[src/rtl/gate_bist_ctrl.sv]
// rtl/gate_bist_ctrl.sv - BIST sequencer: walks all gate input vectors, counts mismatches
module gate_bist_ctrl #(
    parameter int                        N_IN   = 2,
    parameter logic [(1 << N_IN) - 1:0]  TRUTH  = 4'b1000,
    parameter int                        SETTLE = 2
) (
    input  logic              i_clk,
    input  logic              i_rst,
    input  logic              i_start,
    input  logic              i_abort,
    input  logic              i_dut_q,
    output logic [N_IN-1:0]   o_vec,
    output logic              o_busy,
    output logic              o_done,
    output logic              o_pass,
    output logic              o_aborted,
    output logic [N_IN:0]     o_err_count,
    output logic              o_fail_valid,
    output logic [N_IN-1:0]   o_fail_vec
);

    localparam logic [N_IN-1:0] LAST_VEC = {N_IN{1'b1}};
    localparam logic [7:0]      CNT_LAST = 8'(SETTLE - 1);

    typedef enum logic [1:0] {
        S_IDLE,
        S_SETTLE,
        S_CHECK,
        S_DONE
    } state_t;

    state_t          r_state;
    state_t          w_next;
    logic [7:0]      r_cnt;
    logic [N_IN-1:0] r_vec;
    logic [N_IN:0]   r_err;
    logic            r_fail_valid;
    logic [N_IN-1:0] r_fail_vec;
    logic            r_pass;
    logic            r_aborted;
    logic            w_mismatch;

    assign w_mismatch = (i_dut_q != TRUTH[r_vec]);

    always_ff @(posedge i_clk) begin
        if (i_rst) begin
            r_state <= S_IDLE;
        end else begin
            r_state <= w_next;
        end
    end

    always_comb begin
        w_next = r_state;
        case (r_state)
            S_IDLE: begin
                if (i_start) begin
                    w_next = S_SETTLE;
                end
            end
            S_SETTLE: begin
                if (i_abort) begin
                    w_next = S_DONE;
                end else if (r_cnt == CNT_LAST) begin
                    w_next = S_CHECK;
                end
            end
            S_CHECK: begin
                if (i_abort || (r_vec == LAST_VEC)) begin
                    w_next = S_DONE;
                end else begin
                    w_next = S_SETTLE;
                end
            end
            S_DONE: begin
                w_next = S_IDLE;
            end
            default: begin
                w_next = S_IDLE;
            end
        endcase
    end

    // Abort takes precedence over counting and compare so the abort cycle never scores.
    always_ff @(posedge i_clk) begin
        if (i_rst) begin
            r_cnt        <= '0;
            r_vec        <= '0;
            r_err        <= '0;
            r_fail_valid <= 1'b0;
            r_fail_vec   <= '0;
            r_pass       <= 1'b0;
            r_aborted    <= 1'b0;
        end else begin
            case (r_state)
                S_IDLE: begin
                    if (i_start) begin
                        r_cnt        <= '0;
                        r_vec        <= '0;
                        r_err        <= '0;
                        r_fail_valid <= 1'b0;
                        r_fail_vec   <= '0;
                        r_pass       <= 1'b0;
                        r_aborted    <= 1'b0;
                    end
                end
                S_SETTLE: begin
                    if (i_abort) begin
                        r_aborted <= 1'b1;
                    end else begin
                        r_cnt <= r_cnt + 8'd1;
                    end
                end
                S_CHECK: begin
                    if (i_abort) begin
                        r_aborted <= 1'b1;
                    end else begin
                        if (w_mismatch) begin
                            r_err <= r_err + (N_IN+1)'(1);
                            if (!r_fail_valid) begin
                                r_fail_valid <= 1'b1;
                                r_fail_vec   <= r_vec;
                            end
                        end
                        if (r_vec != LAST_VEC) begin
                            r_vec <= r_vec + N_IN'(1);
                            r_cnt <= '0;
                        end
                    end
                end
                S_DONE: begin
                    r_pass <= !r_aborted && (r_err == '0);
                end
                default: begin
                end
            endcase
        end
    end

    assign o_vec        = r_vec;
    assign o_busy       = (r_state == S_SETTLE) || (r_state == S_CHECK);
    assign o_done       = (r_state == S_DONE);
    assign o_pass       = r_pass;
    assign o_aborted    = r_aborted;
    assign o_err_count  = r_err;
    assign o_fail_valid = r_fail_valid;
    assign o_fail_vec   = r_fail_vec;

endmodule

[config.mk]
export PLATFORM = ihp-sg13g2
export DESIGN_NAME = gate_bist_ctrl
export DESIGN_NICKNAME = d
export VERILOG_FILES = /design/src/rtl/gate_bist_ctrl.sv
export SDC_FILE = /design/constraint.sdc
export NUM_CORES = 1
export LEC_CHECK = 0
export ABC_AREA = 1
export BUFFER_PORTS_ARGS = -buffer_cell sg13g2_buf_2
export CAP_MARGIN = 20
export CORE_MARGIN = 30
export CORE_UTILIZATION = 40
export CTS_CLUSTER_SIZE = 4
export DETAILED_ROUTE_END_ITERATION = 8
export GPL_TIMING_DRIVEN = 0
export PLACE_DENSITY = 0.64
export SLEW_MARGIN = 20
export SYNTH_ARGS = -nofsm -noshare
export SYNTH_HDL_FRONTEND = slang
export SYNTH_SLANG_ARGS = --single-unit
[constraint.sdc]
create_clock -name i_clk -period 1.3 [get_ports i_clk]
set_input_delay 0.065 -clock i_clk [delete_from_list [all_inputs] [get_ports i_clk]]
set_output_delay 0.065 -clock i_clk [all_outputs]
set_load 0.01 [all_outputs]
[ihp-sg13g2_excerpts/config.mk]
# Some lines of ihp-sg13g2/config.mk
# A value set with ?= is a default, which the design's own settings replace.
export DONT_USE_CELLS += \
sg13g2_lgcp_1 \
sg13g2_sighold \
sg13g2_slgcp_1 \
sg13g2_dfrbp_2
export IO_PLACER_V ?= Metal2
export IO_PLACER_H ?= Metal3
export CORE_MARGIN ?= 17.5
export PLACE_DENSITY ?= 0.65
export MIN_ROUTING_LAYER    ?= Metal2
export MAX_ROUTING_LAYER    ?= Metal5
[ihp-sg13g2_excerpts/tech.lef]
# Some lines of ihp-sg13g2/lef/sg13g2_tech.lef
LAYER Metal1
  TYPE ROUTING ;
  DIRECTION HORIZONTAL ;
  PITCH 0.42 ;
  WIDTH 0.16 ;
END Metal1
LAYER Metal2
  TYPE ROUTING ;
  DIRECTION VERTICAL ;
  PITCH 0.48 ;
  WIDTH 0.20 ;
END Metal2
LAYER Metal3
  TYPE ROUTING ;
  DIRECTION HORIZONTAL ;
  PITCH 0.42 ;
  WIDTH 0.20 ;
END Metal3
LAYER Metal4
  TYPE ROUTING ;
  DIRECTION VERTICAL ;
  PITCH 0.48 ;
  WIDTH 0.20 ;
END Metal4
LAYER Metal5
  TYPE ROUTING ;
  DIRECTION HORIZONTAL ;
  PITCH 0.42 ;
  WIDTH 0.20 ;
END Metal5
# Some lines of ihp-sg13g2/lef/sg13g2_stdcell.lef
SITE CoreSite
  CLASS CORE ;
  SIZE 0.48 BY 3.78 ;
END CoreSite
[ihp-sg13g2_excerpts/setRC.tcl]
# Some lines of ihp-sg13g2/setRC.tcl
# kohm/um and pF/um, for estimates until the routed wires are extracted.
set_layer_rc -layer Metal2 -resistance 2.53519E-03 -capacitance 1.69121E-04
set_layer_rc -layer Metal3 -resistance 1.54329E-03 -capacitance 1.82832E-04
set_layer_rc -layer Metal4 -resistance 6.31424E-04 -capacitance 1.66454E-04
set_layer_rc -layer Metal5 -resistance 6.84051E-04 -capacitance 8.57431E-05
set_wire_rc -signal -resistance 2.07259E-03 -capacitance 1.73072E-04
set_wire_rc -clock -resistance 2.48603E-03 -capacitance 1.44812E-04
[ihp-sg13g2_excerpts/cells.lib]
/* An excerpt, not the whole library; the values are those that the flow read. Cells: for some kinds
   of gate, the type with the most total area after synthesis of run 1. It also covers part of the
   worst setup path after synthesis of run 1. Some of that path's arcs have their delay table, with
   only the index points near the path's slews and loads. Of an arc's conditions, only those that
   set its delay on the path are kept. Other cells, attributes and tables are omitted. */
/* ihp-sg13g2/lib/sg13g2_stdcell_typ_1p20V_25C.lib */
library (sg13g2_stdcell_typ_1p20V_25C) {
  delay_model : table_lookup;
  capacitive_load_unit (1,pf);
  leakage_power_unit : "1pW";
  time_unit : "1ns";
  voltage_unit : "1V";
  nom_temperature : 25;
  nom_voltage : 1.2;
  operating_conditions (sg13g2_stdcell_typ_1p20V_25C) {
    process : 1;
    temperature : 25;
    voltage : 1.2;
  }
  lu_table_template (TIMING_DELAY_7x7ds1) {
    variable_1 : input_net_transition;
    variable_2 : total_output_net_capacitance;
  }
  cell (sg13g2_a21oi_1) {
    area : 9.072;
    cell_leakage_power : 114.477;
    pin (Y) {
      direction : "output";
      function : "!((A1*A2)+B1)";
      timing () {
        related_pin : "B1";
        timing_sense : negative_unate;
        timing_type : combinational;
        when : "(A1 * !A2)";
        cell_rise (TIMING_DELAY_7x7ds1) {
          index_1 ("0.0966, 0.174");
          index_2 ("0.001, 0.0234, 0.039");
          values ( \
            "0.0714742, 0.213119, 0.303945", \
            "0.0880628, 0.246723, 0.338496" \
          );
        }
      }
    }
    pin (A1) {
      direction : "input";
      capacitance : 0.00301392;
      rise_capacitance : 0.00298592;
      fall_capacitance : 0.00304192;
    }
    pin (A2) {
      direction : "input";
      capacitance : 0.00304949;
      rise_capacitance : 0.00309582;
      fall_capacitance : 0.00300316;
    }
    pin (B1) {
      direction : "input";
      capacitance : 0.00287829;
      rise_capacitance : 0.0029488;
      fall_capacitance : 0.00280779;
    }
  }
  cell (sg13g2_dfrbpq_1) {
    area : 48.9888;
    cell_leakage_power : 510.516;
    pin (Q) {
      direction : "output";
      function : "IQ";
      timing () {
        related_pin : "CLK";
        timing_sense : non_unate;
        timing_type : rising_edge;
        cell_rise (TIMING_DELAY_7x7ds1) {
          index_1 ("0.0186, 0.0966, 0.174");
          index_2 ("0.0234, 0.039, 0.0648");
          values ( \
            "0.221556, 0.264872, 0.336742", \
            "0.259702, 0.303134, 0.374646", \
            "0.28525, 0.328671, 0.400172" \
          );
        }
      }
    }
    pin (CLK) {
      direction : "input";
      capacitance : 0.00276968;
      rise_capacitance : 0.00296935;
      fall_capacitance : 0.00253673;
    }
    pin (D) {
      direction : "input";
      capacitance : 0.00141962;
      rise_capacitance : 0.00140953;
      fall_capacitance : 0.00142972;
    }
    pin (RESET_B) {
      direction : "input";
      capacitance : 0.00508666;
      rise_capacitance : 0.00509659;
      fall_capacitance : 0.00507838;
    }
    ff (IQ,IQN) {
      clear : "RESET_B'";
      clocked_on : "CLK";
      next_state : "D";
    }
  }
  cell (sg13g2_nand2_1) {
    area : 7.2576;
    cell_leakage_power : 81.2456;
    pin (Y) {
      direction : "output";
      function : "!(A*B)";
    }
    pin (A) {
      direction : "input";
      capacitance : 0.00288593;
      rise_capacitance : 0.00292764;
      fall_capacitance : 0.00284422;
    }
    pin (B) {
      direction : "input";
      capacitance : 0.00297812;
      rise_capacitance : 0.00309603;
      fall_capacitance : 0.0028602;
    }
  }
  cell (sg13g2_nand2_2) {
    area : 10.8864;
    pin (Y) {
      direction : "output";
      function : "!(A*B)";
      timing () {
        related_pin : "A";
        timing_sense : negative_unate;
        timing_type : combinational;
        cell_fall (TIMING_DELAY_7x7ds1) {
          index_1 ("0.0966, 0.174, 0.3294");
          index_2 ("0.001, 0.0468");
          values ( \
            "0.0486642, 0.169885", \
            "0.0604594, 0.205843", \
            "0.0763355, 0.262417" \
          );
        }
      }
    }
    pin (A) {
      direction : "input";
      capacitance : 0.00559162;
      rise_capacitance : 0.00568422;
      fall_capacitance : 0.00549903;
    }
    pin (B) {
      direction : "input";
      capacitance : 0.00571313;
      rise_capacitance : 0.00595231;
      fall_capacitance : 0.00547395;
    }
  }
  cell (sg13g2_nor2_1) {
    area : 7.2576;
    cell_leakage_power : 82.9235;
    pin (Y) {
      direction : "output";
      function : "!(A+B)";
      timing () {
        related_pin : "A";
        timing_sense : negative_unate;
        timing_type : combinational;
        cell_fall (TIMING_DELAY_7x7ds1) {
          index_1 ("0.0186, 0.0966");
          index_2 ("0.001, 0.0234");
          values ( \
            "0.025147, 0.0766595", \
            "0.0514367, 0.123247" \
          );
        }
      }
    }
    pin (A) {
      direction : "input";
      capacitance : 0.00304068;
      rise_capacitance : 0.00301218;
      fall_capacitance : 0.00306918;
    }
    pin (B) {
      direction : "input";
      capacitance : 0.00291906;
      rise_capacitance : 0.00299277;
      fall_capacitance : 0.00284534;
    }
  }
  cell (sg13g2_o21ai_1) {
    area : 9.072;
    pin (Y) {
      direction : "output";
      function : "!((A1+A2)*B1)";
      timing () {
        related_pin : "A2";
        timing_sense : negative_unate;
        timing_type : combinational;
        cell_rise (TIMING_DELAY_7x7ds1) {
          index_1 ("0.0186, 0.0966");
          index_2 ("0.001, 0.0234, 0.039");
          values ( \
            "0.0584838, 0.216364, 0.323736", \
            "0.0878974, 0.251992, 0.359716" \
          );
        }
      }
    }
    pin (A1) {
      direction : "input";
      capacitance : 0.00337155;
      rise_capacitance : 0.00346418;
      fall_capacitance : 0.00327892;
    }
    pin (A2) {
      direction : "input";
      capacitance : 0.0033406;
      rise_capacitance : 0.00352754;
      fall_capacitance : 0.00315366;
    }
    pin (B1) {
      direction : "input";
      capacitance : 0.00320963;
      rise_capacitance : 0.00329962;
      fall_capacitance : 0.00311964;
    }
  }
}
# Cells and area after synthesis of run 1, for the excerpt's cell types
synth_cells_by_type:
  columns: ["cell", "n", "total_area_um2"]
  rows:
  - ["dfrbpq_1", 20, 979.8]
  - ["a21oi_1", 20, 181.4]
  - ["nand2_1", 19, 137.9]
  - ["nor2_1", 16, 116.1]
  - ["o21ai_1", 10, 90.7]
  - ["nand2_2", 5, 54.4]
  - ["other types (17)", 51, 455.3]
  - ["all cells", 141, 2015.6]

# Slew, load and delay along the worst setup path after synthesis of run 1
# Ideal clock, no wire load.
synth_launch:
  path_type: "register to register"
  launch_clk_at_ns: 0.0000
synth_arcs:
  columns: ["cell", "arc", "edge_in_out", "in_slew_ns", "load_cap_pF", "arc_delay_ns", "t_out_ns"]
  rows:
  - ["dfrbpq_1", "CLK->Q", "rise->rise", 0.0000, 0.0252, 0.2175, 0.2175]
  - ["nand2_2", "A->Y", "rise->fall", 0.1105, 0.0120, 0.0811, 0.2986]
  - ["o21ai_1", "A2->Y", "fall->rise", 0.0626, 0.0205, 0.2158, 0.5144]
  - ["nand3_1", "A->Y", "rise->fall", 0.2354, 0.0112, 0.1768, 0.6912]
  - ["a21oi_1", "B1->Y", "fall->rise", 0.1468, 0.0030, 0.0960, 0.7872]
  - ["nor2_1", "A->Y", "rise->fall", 0.0735, 0.0014, 0.0449, 0.8320]
synth_path_end:
  t_arrival_ns: 0.8320
  t_required_ns: 1.1799
  path_slack_ns: 0.3478

==> run summary, run 1 <==
Mapped Cells: 141
Fin Hold WS: 0.0449 ns
RSZ-0062 raised after global routing: false
CP Data Arrival Time: 1.21 ns
CTS tree: done
CTS buffer count: 5
Type of origin of the critical path: flop
Worst-path clk slew: 0.04 ns
FILL cells: 297
DRC: 0
Crit end category: flop
Routability cong.: 0.481
Hold path depth: 2
Routed Antenna Nets: 0
GRT Max-Usage Layer: Metal2
Share of cells above drive strength 1: 0.170
Final setup viols: 0
Setup slack, reg-to-reg: 0.16 ns
Routed length per instance: 20.6 um
Initial Util: 0.420
Seq/Total Area, Yosys: 0.486
Via-to-Cell Ratio: 5.42
Iter 0 DRT Violations: 35
Reg-to-reg endpoint: o_fail_vec[0]$_SDFFE_PP0P_
Via Count: 987
Root buf cell: buf_4
HP Class: input port to flop
Crit Path Class: flop to flop
Resized cells post-CTS: 0
CP startpoint: r_state[0]$_SDFFE_PP0P_
Hold_sp: i_rst
Vias in the first global route: 1,033
Final max-slew violation count: 0
Die ar.: 17,200 sq um
Synthesized area: 2020 sq um
Die W: 131 um
Highest clock rate: 880 MHz
Status: complete, no violations
Synthesized area per cell: 14.3 sq um
Clock share of power: 0.211
Largest net degree at the start of global routing: 9
DR pass1 iterations: 4
Clock buffer depth: 2
Max-Cap Viols: 0
HPWL after DPL: 3.05 mm
Initial antenna violation count: 0
Combinational Power Share: 0.111
Crit share post-route: 0.874
R2R Path Start: r_state[0]$_SDFFE_PP0P_
Total wire length: 3.76 mm
Dpl cell area: 2310 sq um
GRT Util Overall: 0.0311
Yosys warnings: 1
Worst Max-Slew Pin Slew: 0.287 ns
Num rows: 18
Worst-Skew Late Latency: 0.19 ns
Setup tns final: 0 ns
NetSw: 244 uW
Metal4 usage: 0
Most used DFF post-synth: dfrbpq_1
Global-route wire length before repair: 5.98 mm
GR Overflow Total: 0
Ports: 17
Flop and latch count out of synthesis: 20
Tapcells: 0
Final Critical Period: 1.14 ns
H-tree depth: 2
Max-fanout violation count: 0
Area growth syn-to-layout: 18.0%
Internal power: 1.05 mW
Hold_buf cts: 0
Worst Reg-to-Reg Cells: 6
Die height: 131 um
Crit-path max FO: 8
Maximum VDD drop: 2.68 mV
Setup repair bufs after CTS: 0
Pwr per Cell Area: 546 nW/um^2
Sequential share of power: 0.677
Hold Path Sink: r_state[1]$_SDFFE_PP0P_
Metal3 Track Usage GR: 0.0518
Port-buffer cells: 16
Worst path required time: 1.37 ns
Worst slew margin: 0.886
Synth unique cells: 23
Final instance area: 2380 sq um
Core Region: 4800 sq um
Sw frac: 0.188
GR Util Metal2: 0.0750
Antenna diode count: 0
Final hold vios: 0
Layout net count: 189
Leak: 158 nW
Clock Skews: 0.00353 ns
CTS Sinks: 20
## metal layers
layer | share of wire | routed length, um
Metal5 | 0 | 0
Metal3 | 0.45 | 1680
Metal2 | 0.54 | 2020
Metal4 | 0.015 | 56
## how the worst max path moves through the flow
stage / endpoint / slack, ns / cells after the start
CTS: o_fail_vec[0]$_SDFFE_PP0P_ / 0.16 / 7
detailed placement: o_fail_vec[0]$_SDFFE_PP0P_ / 0.19 / 7
finish: o_fail_vec[0]$_SDFFE_PP0P_ / 0.16 / 6
floorplan: o_fail_vec[0]$_SDFFE_PP0P_ / 0.35 / 5
global placement: o_fail_vec[0]$_SDFFE_PP0P_ / 0.20 / 6
global route: o_fail_vec[0]$_SDFFE_PP0P_ / 0.07 / 7
## cells in the mapped netlist, types with 3 or more instances
cell type / number / area (sq um)
nor2b_1: 3 / 27.2
nand2_1: 19 / 138
nor4_1: 3 / 32.7
a22oi_1: 4 / 43.4
inv_1: 18 / 98.0
nand3_1: 6 / 54.4
nand3b_1: 3 / 38.1
a21oi_1: 20 / 181
nor2_1: 16 / 116
dfrbpq_1: 20 / 980
o21ai_1: 10 / 90.7
nand2_2: 5 / 54.4
## flip-flops by register name, summed over array words and instances (netlist names)
signal and cells:
o_vec 2, r_state 2, o_err_count 3, o_fail_vec 2
o_fail_valid 1, o_aborted 1, r_cnt 8, o_pass 1
## power by group through the flow
stage	registers, mW	logic [mW]	clock network (mW)
final	0.879	0.145	0.274
after global routing	0.880	0.163	0.310
after CTS	0.879	0.145	0.287
after detailed placement	0.890	0.144	0
after global placement	0.888	0.139	0
after floorplan	0.888	0.0963	0
## worst max-delay path: stages (launching register included)
cell	delay (ns)
dfrbpq_1	0.24
inv_8	0.04
nand2_2	0.11
o21ai_1	0.25
nand3_1	0.22
a21oi_1	0.11
nor2_1	0.06
## cells by family after synthesis
logic type | after synthesis | share of synthesized area
and+or+nand+nor | 63 | 0.275
AOI/OAI and AO/OA | 35 | 0.163
buffers and inverters | 21 | 0.0648
DFF | 20 | 0.486
xor gates and xnor gates | 1 | 0.00720
other | 1 | 0.00360
## layout by cell type (no fill, tap or decap), types with 2 or more instances in the layout
master	instances
a22oi_1	4
o21ai_1	10
buf_1	2
nand2_2	5
nand3_1	6
nor4_1	3
nor3_2	2
tiehi	20
nor3_1	2
nor2_1	16
inv_1	18
dfrbpq_1	20
nand2_1	19
buf_4	5
nand2b_1	2
nor2b_1	3
a21oi_1	20
buf_2	16
nand3b_1	3
## through the flow
step | std cells | util | worst slack [ns] | total power, mW
5_1_grt | 182 | 0.495 | 0.0733 | 1.35
3_5_place_dp | 177 | 0.480 | 0.186 | 1.03
3_3_place_gp | 176 | 0.479 | 0.202 | 1.03
4_1_cts | 182 | 0.495 | 0.161 | 1.31
6_report | 182 | 0.495 | 0.164 | 1.30
2_1_floorplan | 160 | - | 0.348 | 0.985
## area by class of cell
class / count / area (sq um) / share of cell area
Multi-Input combinational cell: 99 / 898 / 0.378
Clock buffer: 5 / 72.6 / 0.0305
Timing Repair Buffer: 17 / 152 / 0.0641
Inverter: 20 / 123 / 0.0519
Sequential cell: 20 / 980 / 0.412
Buffer: 1 / 7.26 / 0.00305
Tie cell: 20 / 145 / 0.0610
(Power assumes the default switching activity.)
==> run 2: changes to the inputs <==
Settings changed: CTS_BUF_LIST from default to sg13g2_buf_16.
==> run 2 against run 1 <==
Against the previous run:
- utilization rose by 3.2 points
- routed wire length is 1.4% higher
- maximum frequency grew 1.9%
- sequential power rose by 0.5%
- design area rose by 6.5%
==> run summary, run 2 (synthesis results as in run 1) <==
Highest clock rate: 897 MHz (was 880 MHz)
Die ar.: 17,200 sq um (unchanged)
Worst Max-Slew Pin Slew: 0.292 ns (was 0.287 ns)
CTS tree: done (unchanged)
Final setup viols: 0 (unchanged)
Routed length per instance: 20.9 um (was 20.6 um)
Crit Path Class: flop to flop (unchanged)
NetSw: 305 uW (was 244 uW)
Layout net count: 189 (unchanged)
Largest register by flop count: r_cnt (unchanged)
H-tree depth: 2 (unchanged)
Setup repair bufs after CTS: 0 (unchanged)
GRT Util Overall: 0.0320 (was 0.0311)
Max-fanout violation count: 0 (unchanged)
Crit end category: flop (unchanged)
Die W: 131 um (unchanged)
Initial antenna violation count: 0 (unchanged)
Initial Util: 0.420 (unchanged)
Hold_buf cts: 0 (unchanged)
Iter 0 DRT Violations: 45 (was 35)
Crit share post-route: 0.858 (was 0.874)
Area growth syn-to-layout: 25.7% (was 18.0%)
RSZ-0062 raised after global routing: false (unchanged)
Internal power: 1.48 mW (was 1.05 mW)
Clock share of power: 0.423 (was 0.211)
R2R Path Start: r_state[0]$_SDFFE_PP0P_ (unchanged)
GR Overflow Total: 0 (unchanged)
Setup slack, reg-to-reg: 0.18 ns (was 0.16 ns)
Pwr per Cell Area: 703 nW/um^2 (was 546 nW/um^2)
Num rows: 18 (unchanged)
Type of origin of the critical path: flop (unchanged)
Global-route wire length before repair: 6.10 mm (was 5.98 mm)
Ports: 17 (unchanged)
CTS Sinks: 20 (unchanged)
Setup tns final: 0 ns (unchanged)
Worst-Skew Late Latency: 0.13 ns (was 0.19 ns)
Via-to-Cell Ratio: 5.32 (was 5.42)
Sequential share of power: 0.496 (was 0.677)
CTS buffer count: 5 (unchanged)
Worst Reg-to-Reg Cells: 6 (unchanged)
Final hold vios: 0 (unchanged)
Tapcells: 0 (unchanged)
Clock buffer depth: 2 (unchanged)
Leak: 155 nW (was 158 nW)
HPWL after DPL: 3.05 mm (unchanged)
Port-buffer cells: 16 (unchanged)
Sw frac: 0.171 (was 0.188)
Routed Antenna Nets: 0 (unchanged)
Hold path depth: 2 (unchanged)
Most frequent cells in the layout: a21oi_1 (20), dfrbpq_1 (20), tiehi (20) (unchanged)
CP Data Arrival Time: 1.13 ns (was 1.21 ns)
Routability cong.: 0.481 (unchanged)
Worst-path clk slew: 0.02 ns (was 0.04 ns)
Final worst slack: 0.185 ns (was 0.164 ns)
Total wire length: 3.81 mm (was 3.76 mm)
Max-Cap Viols: 0 (unchanged)
Resized cells post-CTS: 0 (unchanged)
Metal2 WL: 2.10 mm (was 2.02 mm)
Reg-to-reg endpoint: o_fail_vec[0]$_SDFFE_PP0P_ (unchanged)
Combinational Power Share: 0.081 (was 0.111)
Worst path required time: 1.31 ns (was 1.37 ns)
Metal4 WL: 33 um (was 56 um)
Vias in the first global route: 1,039 (was 1,033)
Maximum VDD drop: 2.69 mV (was 2.68 mV)
HP Class: input port to flop (unchanged)
Largest net degree at the start of global routing: 9 (unchanged)
DR pass1 iterations: 4 (unchanged)
Max reg flops: 8 (unchanged)
DP Worst Slack: 0.186 ns (unchanged)
Top Layer Used: Metal4 (unchanged)
Status: complete, no violations (unchanged)
DR WL Metal3: 1.67 mm (was 1.68 mm)
Hold_sp: i_rst (unchanged)
Root buf cell: buf_16 (was buf_4)
Final max-slew violation count: 0 (unchanged)
Die height: 131 um (unchanged)
Hold Path Sink: r_state[1]$_SDFFE_PP0P_ (unchanged)
Final Critical Period: 1.12 ns (was 1.14 ns)
Crit-path max FO: 8 (unchanged)
Worst slew margin: 0.884 (was 0.886)
Core Region: 4800 sq um (unchanged)
Via Count: 969 (was 987)
Share of cells above drive strength 1: 0.170 (unchanged)
DRC: 0 (unchanged)
Antenna diode count: 0 (unchanged)
Clock Skews: 0.00270 ns (was 0.00353 ns)
run 2: cell types whose count changed in the layout (fill, tap and decap cells not counted):
cell / delta
buf_16: +5
buf_4: -5
run 2: power by group through the flow:
stage / combinational [mW] / clock, mW / sequential, mW
finish: 0.144 / 0.753 / 0.883
global route: 0.163 / 0.786 / 0.885
CTS: 0.144 / 0.767 / 0.884
detailed placement: 0.144 / 0 / 0.890
global placement: 0.139 / 0 / 0.888
floorplan: 0.0963 / 0 / 0.888
run 2: area by class of cell:
class                           instances  area (sq um)
Buffer                                  1          7.26
Sequential cell                        20           980
Fill cell                             279          2270
Timing Repair Buffer                   17           152
Inverter                               20           123
Clock buffer                            5           227
Tie cell                               20           145
Multi-Input combinational cell         99           898
run 2: how the worst max path moves through the flow:
stage                                  from                          to  slack (ns)  cells past startpoint
finish              r_state[0]$_SDFFE_PP0P_  o_fail_vec[0]$_SDFFE_PP0P_        0.18                      6
global route        r_state[0]$_SDFFE_PP0P_  o_fail_vec[0]$_SDFFE_PP0P_        0.08                      7
CTS                 r_state[0]$_SDFFE_PP0P_  o_fail_vec[0]$_SDFFE_PP0P_        0.17                      7
detailed placement  r_state[0]$_SDFFE_PP0P_  o_fail_vec[0]$_SDFFE_PP0P_        0.19                      7
global placement    r_state[0]$_SDFFE_PP0P_  o_fail_vec[0]$_SDFFE_PP0P_        0.20                      6
floorplan             o_vec[0]$_SDFFE_PP0P_  o_fail_vec[0]$_SDFFE_PP0P_        0.35                      5
run 2: critical path, stage by stage, from the launching register on:
cell	delay, ns
dfrbpq_1	0.23
inv_8	0.04
nand2_2	0.11
o21ai_1	0.24
nand3_1	0.21
a21oi_1	0.11
nor2_1	0.06
run 2: through the flow:
stage | total power, mW | hold WS (ns) | std cells | cell area, sq um | util
floorplan | 0.985 | 0.126 | 160 | 2150 | -
global placement | 1.03 | 0.235 | 176 | 2300 | 0.479
detailed placement | 1.03 | 0.240 | 177 | 2310 | 0.480
CTS | 1.80 | 0.0932 | 182 | 2530 | 0.528
global route | 1.83 | 0.103 | 182 | 2530 | 0.528
finish | 1.78 | 0.100 | 182 | 2530 | 0.528
run 2: layer usage:
| metal | global-route usage | vias up |
|---|---|---|
| Metal1 | - | 546 |
| Metal5 | 0 | - |
| Metal4 | 0 | 0 |
| Metal2 | 0.0808 | 412 |
| Metal3 | 0.0508 | 11 |
==> run 3: changes to the inputs <==
Settings changed: BUFFER_PORTS_ARGS -buffer_cell sg13g2_buf_2 to default, DONT_BUFFER_PORTS from default to 1, PLACE_DENSITY 0.64 to 0.6.
==> run 3 against run 2 <==
Against the previous run:
- design area fell by 4.4%
- maximum frequency down 3.4%
- power is 0.62% lower
- clock power hardly changed
- critical endpoint unchanged
- largest power group unchanged
- highest routed layer is now Metal5
==> run summary, run 3 (synthesis results as in run 1) <==
Status: complete, no violations (unchanged)
Clock Skews: 0.00294 ns (was 0.00270 ns)
Most frequent cells in the layout: a21oi_1 (20), dfrbpq_1 (20), tiehi (20) (unchanged)
Initial Util: 0.420 (unchanged)
Final max-slew violation count: 0 (unchanged)
Area growth syn-to-layout: 20.1% (was 25.7%)
Overall power: 1.77 mW (was 1.78 mW)
Final hold vios: 0 (unchanged)
Tapcells: 0 (unchanged)
Die height: 131 um (unchanged)
Vias in the first global route: 968 (was 1,039)
Metal3 Track Usage GR: 0.0526 (was 0.0508)
Antenna diode count: 0 (unchanged)
Via-to-Cell Ratio: 5.90 (was 5.32)
DRC: 0 (unchanged)
Cell mode on critical path: nand2_2
GRT Util Overall: 0.0309 (was 0.0320)
Maximum VDD drop: 7.05 mV (was 2.69 mV)
Worst-Skew Late Latency: 0.13 ns (about the same)
Crit Path Class: flop to flop (unchanged)
Die W: 131 um (unchanged)
Iter 0 DRT Violations: 51 (was 45)
Worst slew margin: 0.899 (was 0.884)
CTS buffer count: 5 (unchanged)
Worst path required time: 1.31 ns (about the same)
Die ar.: 17,200 sq um (unchanged)
Max-Cap Viols: 0 (unchanged)
CP Data Arrival Time: 1.16 ns (was 1.13 ns)
Routability cong.: 0.486 (was 0.481)
Final Critical Period: 1.15 ns (was 1.12 ns)
Largest register by flop count: r_cnt (unchanged)
Layout net count: 176 (was 189)
Global-route wire length before repair: 5.94 mm (was 6.10 mm)
Routed length per instance: 22.4 um (was 20.9 um)
Hold Path Sink: r_cnt[6]$_SDFFE_PP0P_ (was r_state[1]$_SDFFE_PP0P_)
Share of cells above drive strength 1: 0.0947 (was 0.170)
Dpl cell area: 2160 sq um (was 2310 sq um)
Root buf cell: buf_16 (unchanged)
DR pass1 iterations: 4 (unchanged)
Ports: 17 (unchanged)
HPWL after DPL: 2.94 mm (was 3.05 mm)
RSZ-0062 raised after global routing: false (unchanged)
Worst Reg-to-Reg Cells: 7 (was 6)
CTS tree: done (unchanged)
FILL cells: 285 (was 279)
Worst Max-Slew Pin Slew: 0.254 ns (was 0.292 ns)
Fin cells: 169 (was 182)
Crit share post-route: 0.888 (was 0.858)
Via Count: 997 (was 969)
CP startpoint: r_state[0]$_SDFFE_PP0P_ (unchanged)
Slowest CP cell: o21ai_1 (unchanged)
Final setup viols: 0 (unchanged)
R2R Path Start: r_state[0]$_SDFFE_PP0P_ (unchanged)
Final instance area: 2420 sq um (was 2530 sq um)
Core Region: 4800 sq um (unchanged)
Hold_sp: i_rst (unchanged)
Hold path depth: 2 (unchanged)
Crit end category: flop (unchanged)
Routed Antenna Nets: 0 (unchanged)
Largest net degree at the start of global routing: 9 (unchanged)
HP Class: input port to flop (unchanged)
Placed insts: 161 (was 177)
Finished Core Util: 0.504 (was 0.528)
Max reg flops: 8 (unchanged)
Slowest stage delay, CP: 0.26 ns (was 0.24 ns)
Metal4 usage: 0 (unchanged)
Worst-path clk slew: 0.02 ns (about the same)
Setup tns final: 0 ns (unchanged)
Highest clock rate: 866 MHz (was 897 MHz)
Crit-path max FO: 8 (unchanged)
Reg-to-reg endpoint: o_fail_vec[0]$_SDFFE_PP0P_ (unchanged)
Port-buffer cells: 0 (was 16)
Clock buffer depth: 2 (unchanged)
Initial antenna violation count: 0 (unchanged)
Max-fanout violation count: 0 (unchanged)
Type of origin of the critical path: flop (unchanged)
Setup slack, reg-to-reg: 0.15 ns (was 0.18 ns)
H-tree depth: 2 (unchanged)
GRT Max-Usage Layer: Metal2 (unchanged)
Num rows: 18 (unchanged)
Total wire length: 3.79 mm (was 3.81 mm)
Leak: 159 nW (was 155 nW)
GR Util Metal2: 0.0734 (was 0.0808)
CTS Sinks: 20 (unchanged)
GR Overflow Total: 0 (unchanged)
Pwr per Cell Area: 731 nW/um^2 (was 703 nW/um^2)
Crit-path cells: inv_8 -> nand2_2 -> o21ai_1 -> nand3_1 -> nand2b_2 -> nand2_2 -> nor2_1 (was inv_8 -> nand2_2 -> o21ai_1 -> nand3_1 -> a21oi_1 -> nor2_1)
[run 3: per-layer routing]
metal / vias to the layer above / wire (um)
Metal1: 523 / -
Metal2: 446 / 1890
Metal3: 26 / 1790
Metal4: 2 / 82
Metal5: - / 26
[run 3: layout make-up]
cell class / instances / area, sq um / area share
Buffer: 1 / 7.26 / 0.00300
Clock buffer: 5 / 227 / 0.0937
Inverter: 20 / 123 / 0.0510
Multi-Input combinational cell: 99 / 898 / 0.371
Sequential cell: 20 / 980 / 0.405
Tie cell: 20 / 145 / 0.0600
Timing Repair Buffer: 4 / 39.9 / 0.0165
[run 3: through the flow]
step / worst slack (ns) / hold slack [ns]
CTS: 0.119 / 0.0362
floorplan: 0.348 / 0.126
detailed placement: 0.133 / 0.140
finish: 0.146 / 0.0441
global route: 0.0550 / 0.0506
global placement: 0.184 / 0.135
[run 3: how the worst max path moves through the flow]
stage / end / slack, ns / cells past startpoint
4_1_cts: o_fail_vec[0]$_SDFFE_PP0P_ / 0.12 / 6
3_5_place_dp: o_fail_vec[0]$_SDFFE_PP0P_ / 0.13 / 6
3_3_place_gp: o_fail_vec[0]$_SDFFE_PP0P_ / 0.18 / 5
6_report: o_fail_vec[0]$_SDFFE_PP0P_ / 0.15 / 7
2_1_floorplan: o_fail_vec[0]$_SDFFE_PP0P_ / 0.35 / 5
5_1_grt: o_fail_vec[0]$_SDFFE_PP0P_ / 0.06 / 6
[run 3: timing repair]
| action | in CTS | in global routing |
|---|---|---|
| resized for setup | 0 | 0 |
| hold endpoints to repair | 1 | 0 |
| hold buffers | 1 | 0 |
| setup endpoints to repair | 0 | 1 |
| setup buffers | 0 | 2 |
[run 3: critical path, delay by kind of cell, from the launching register on]
| kind | cells | cell delay (ns) |
|---|---|---|
| and+or+nand+nor | 5 | 0.49 |
| buffers and inverters | 1 | 0.04 |
| DFF | 1 | 0.23 |
| AOI/OAI and AO/OA | 1 | 0.26 |
[run 3: report_power, final]
part	switching [mW]	internal [mW]	total [mW]
combinational	0.0853	0.0404	0.126
sequential	0.0207	0.867	0.888
clock	0.196	0.559	0.755
total	0.302	1.47	1.77
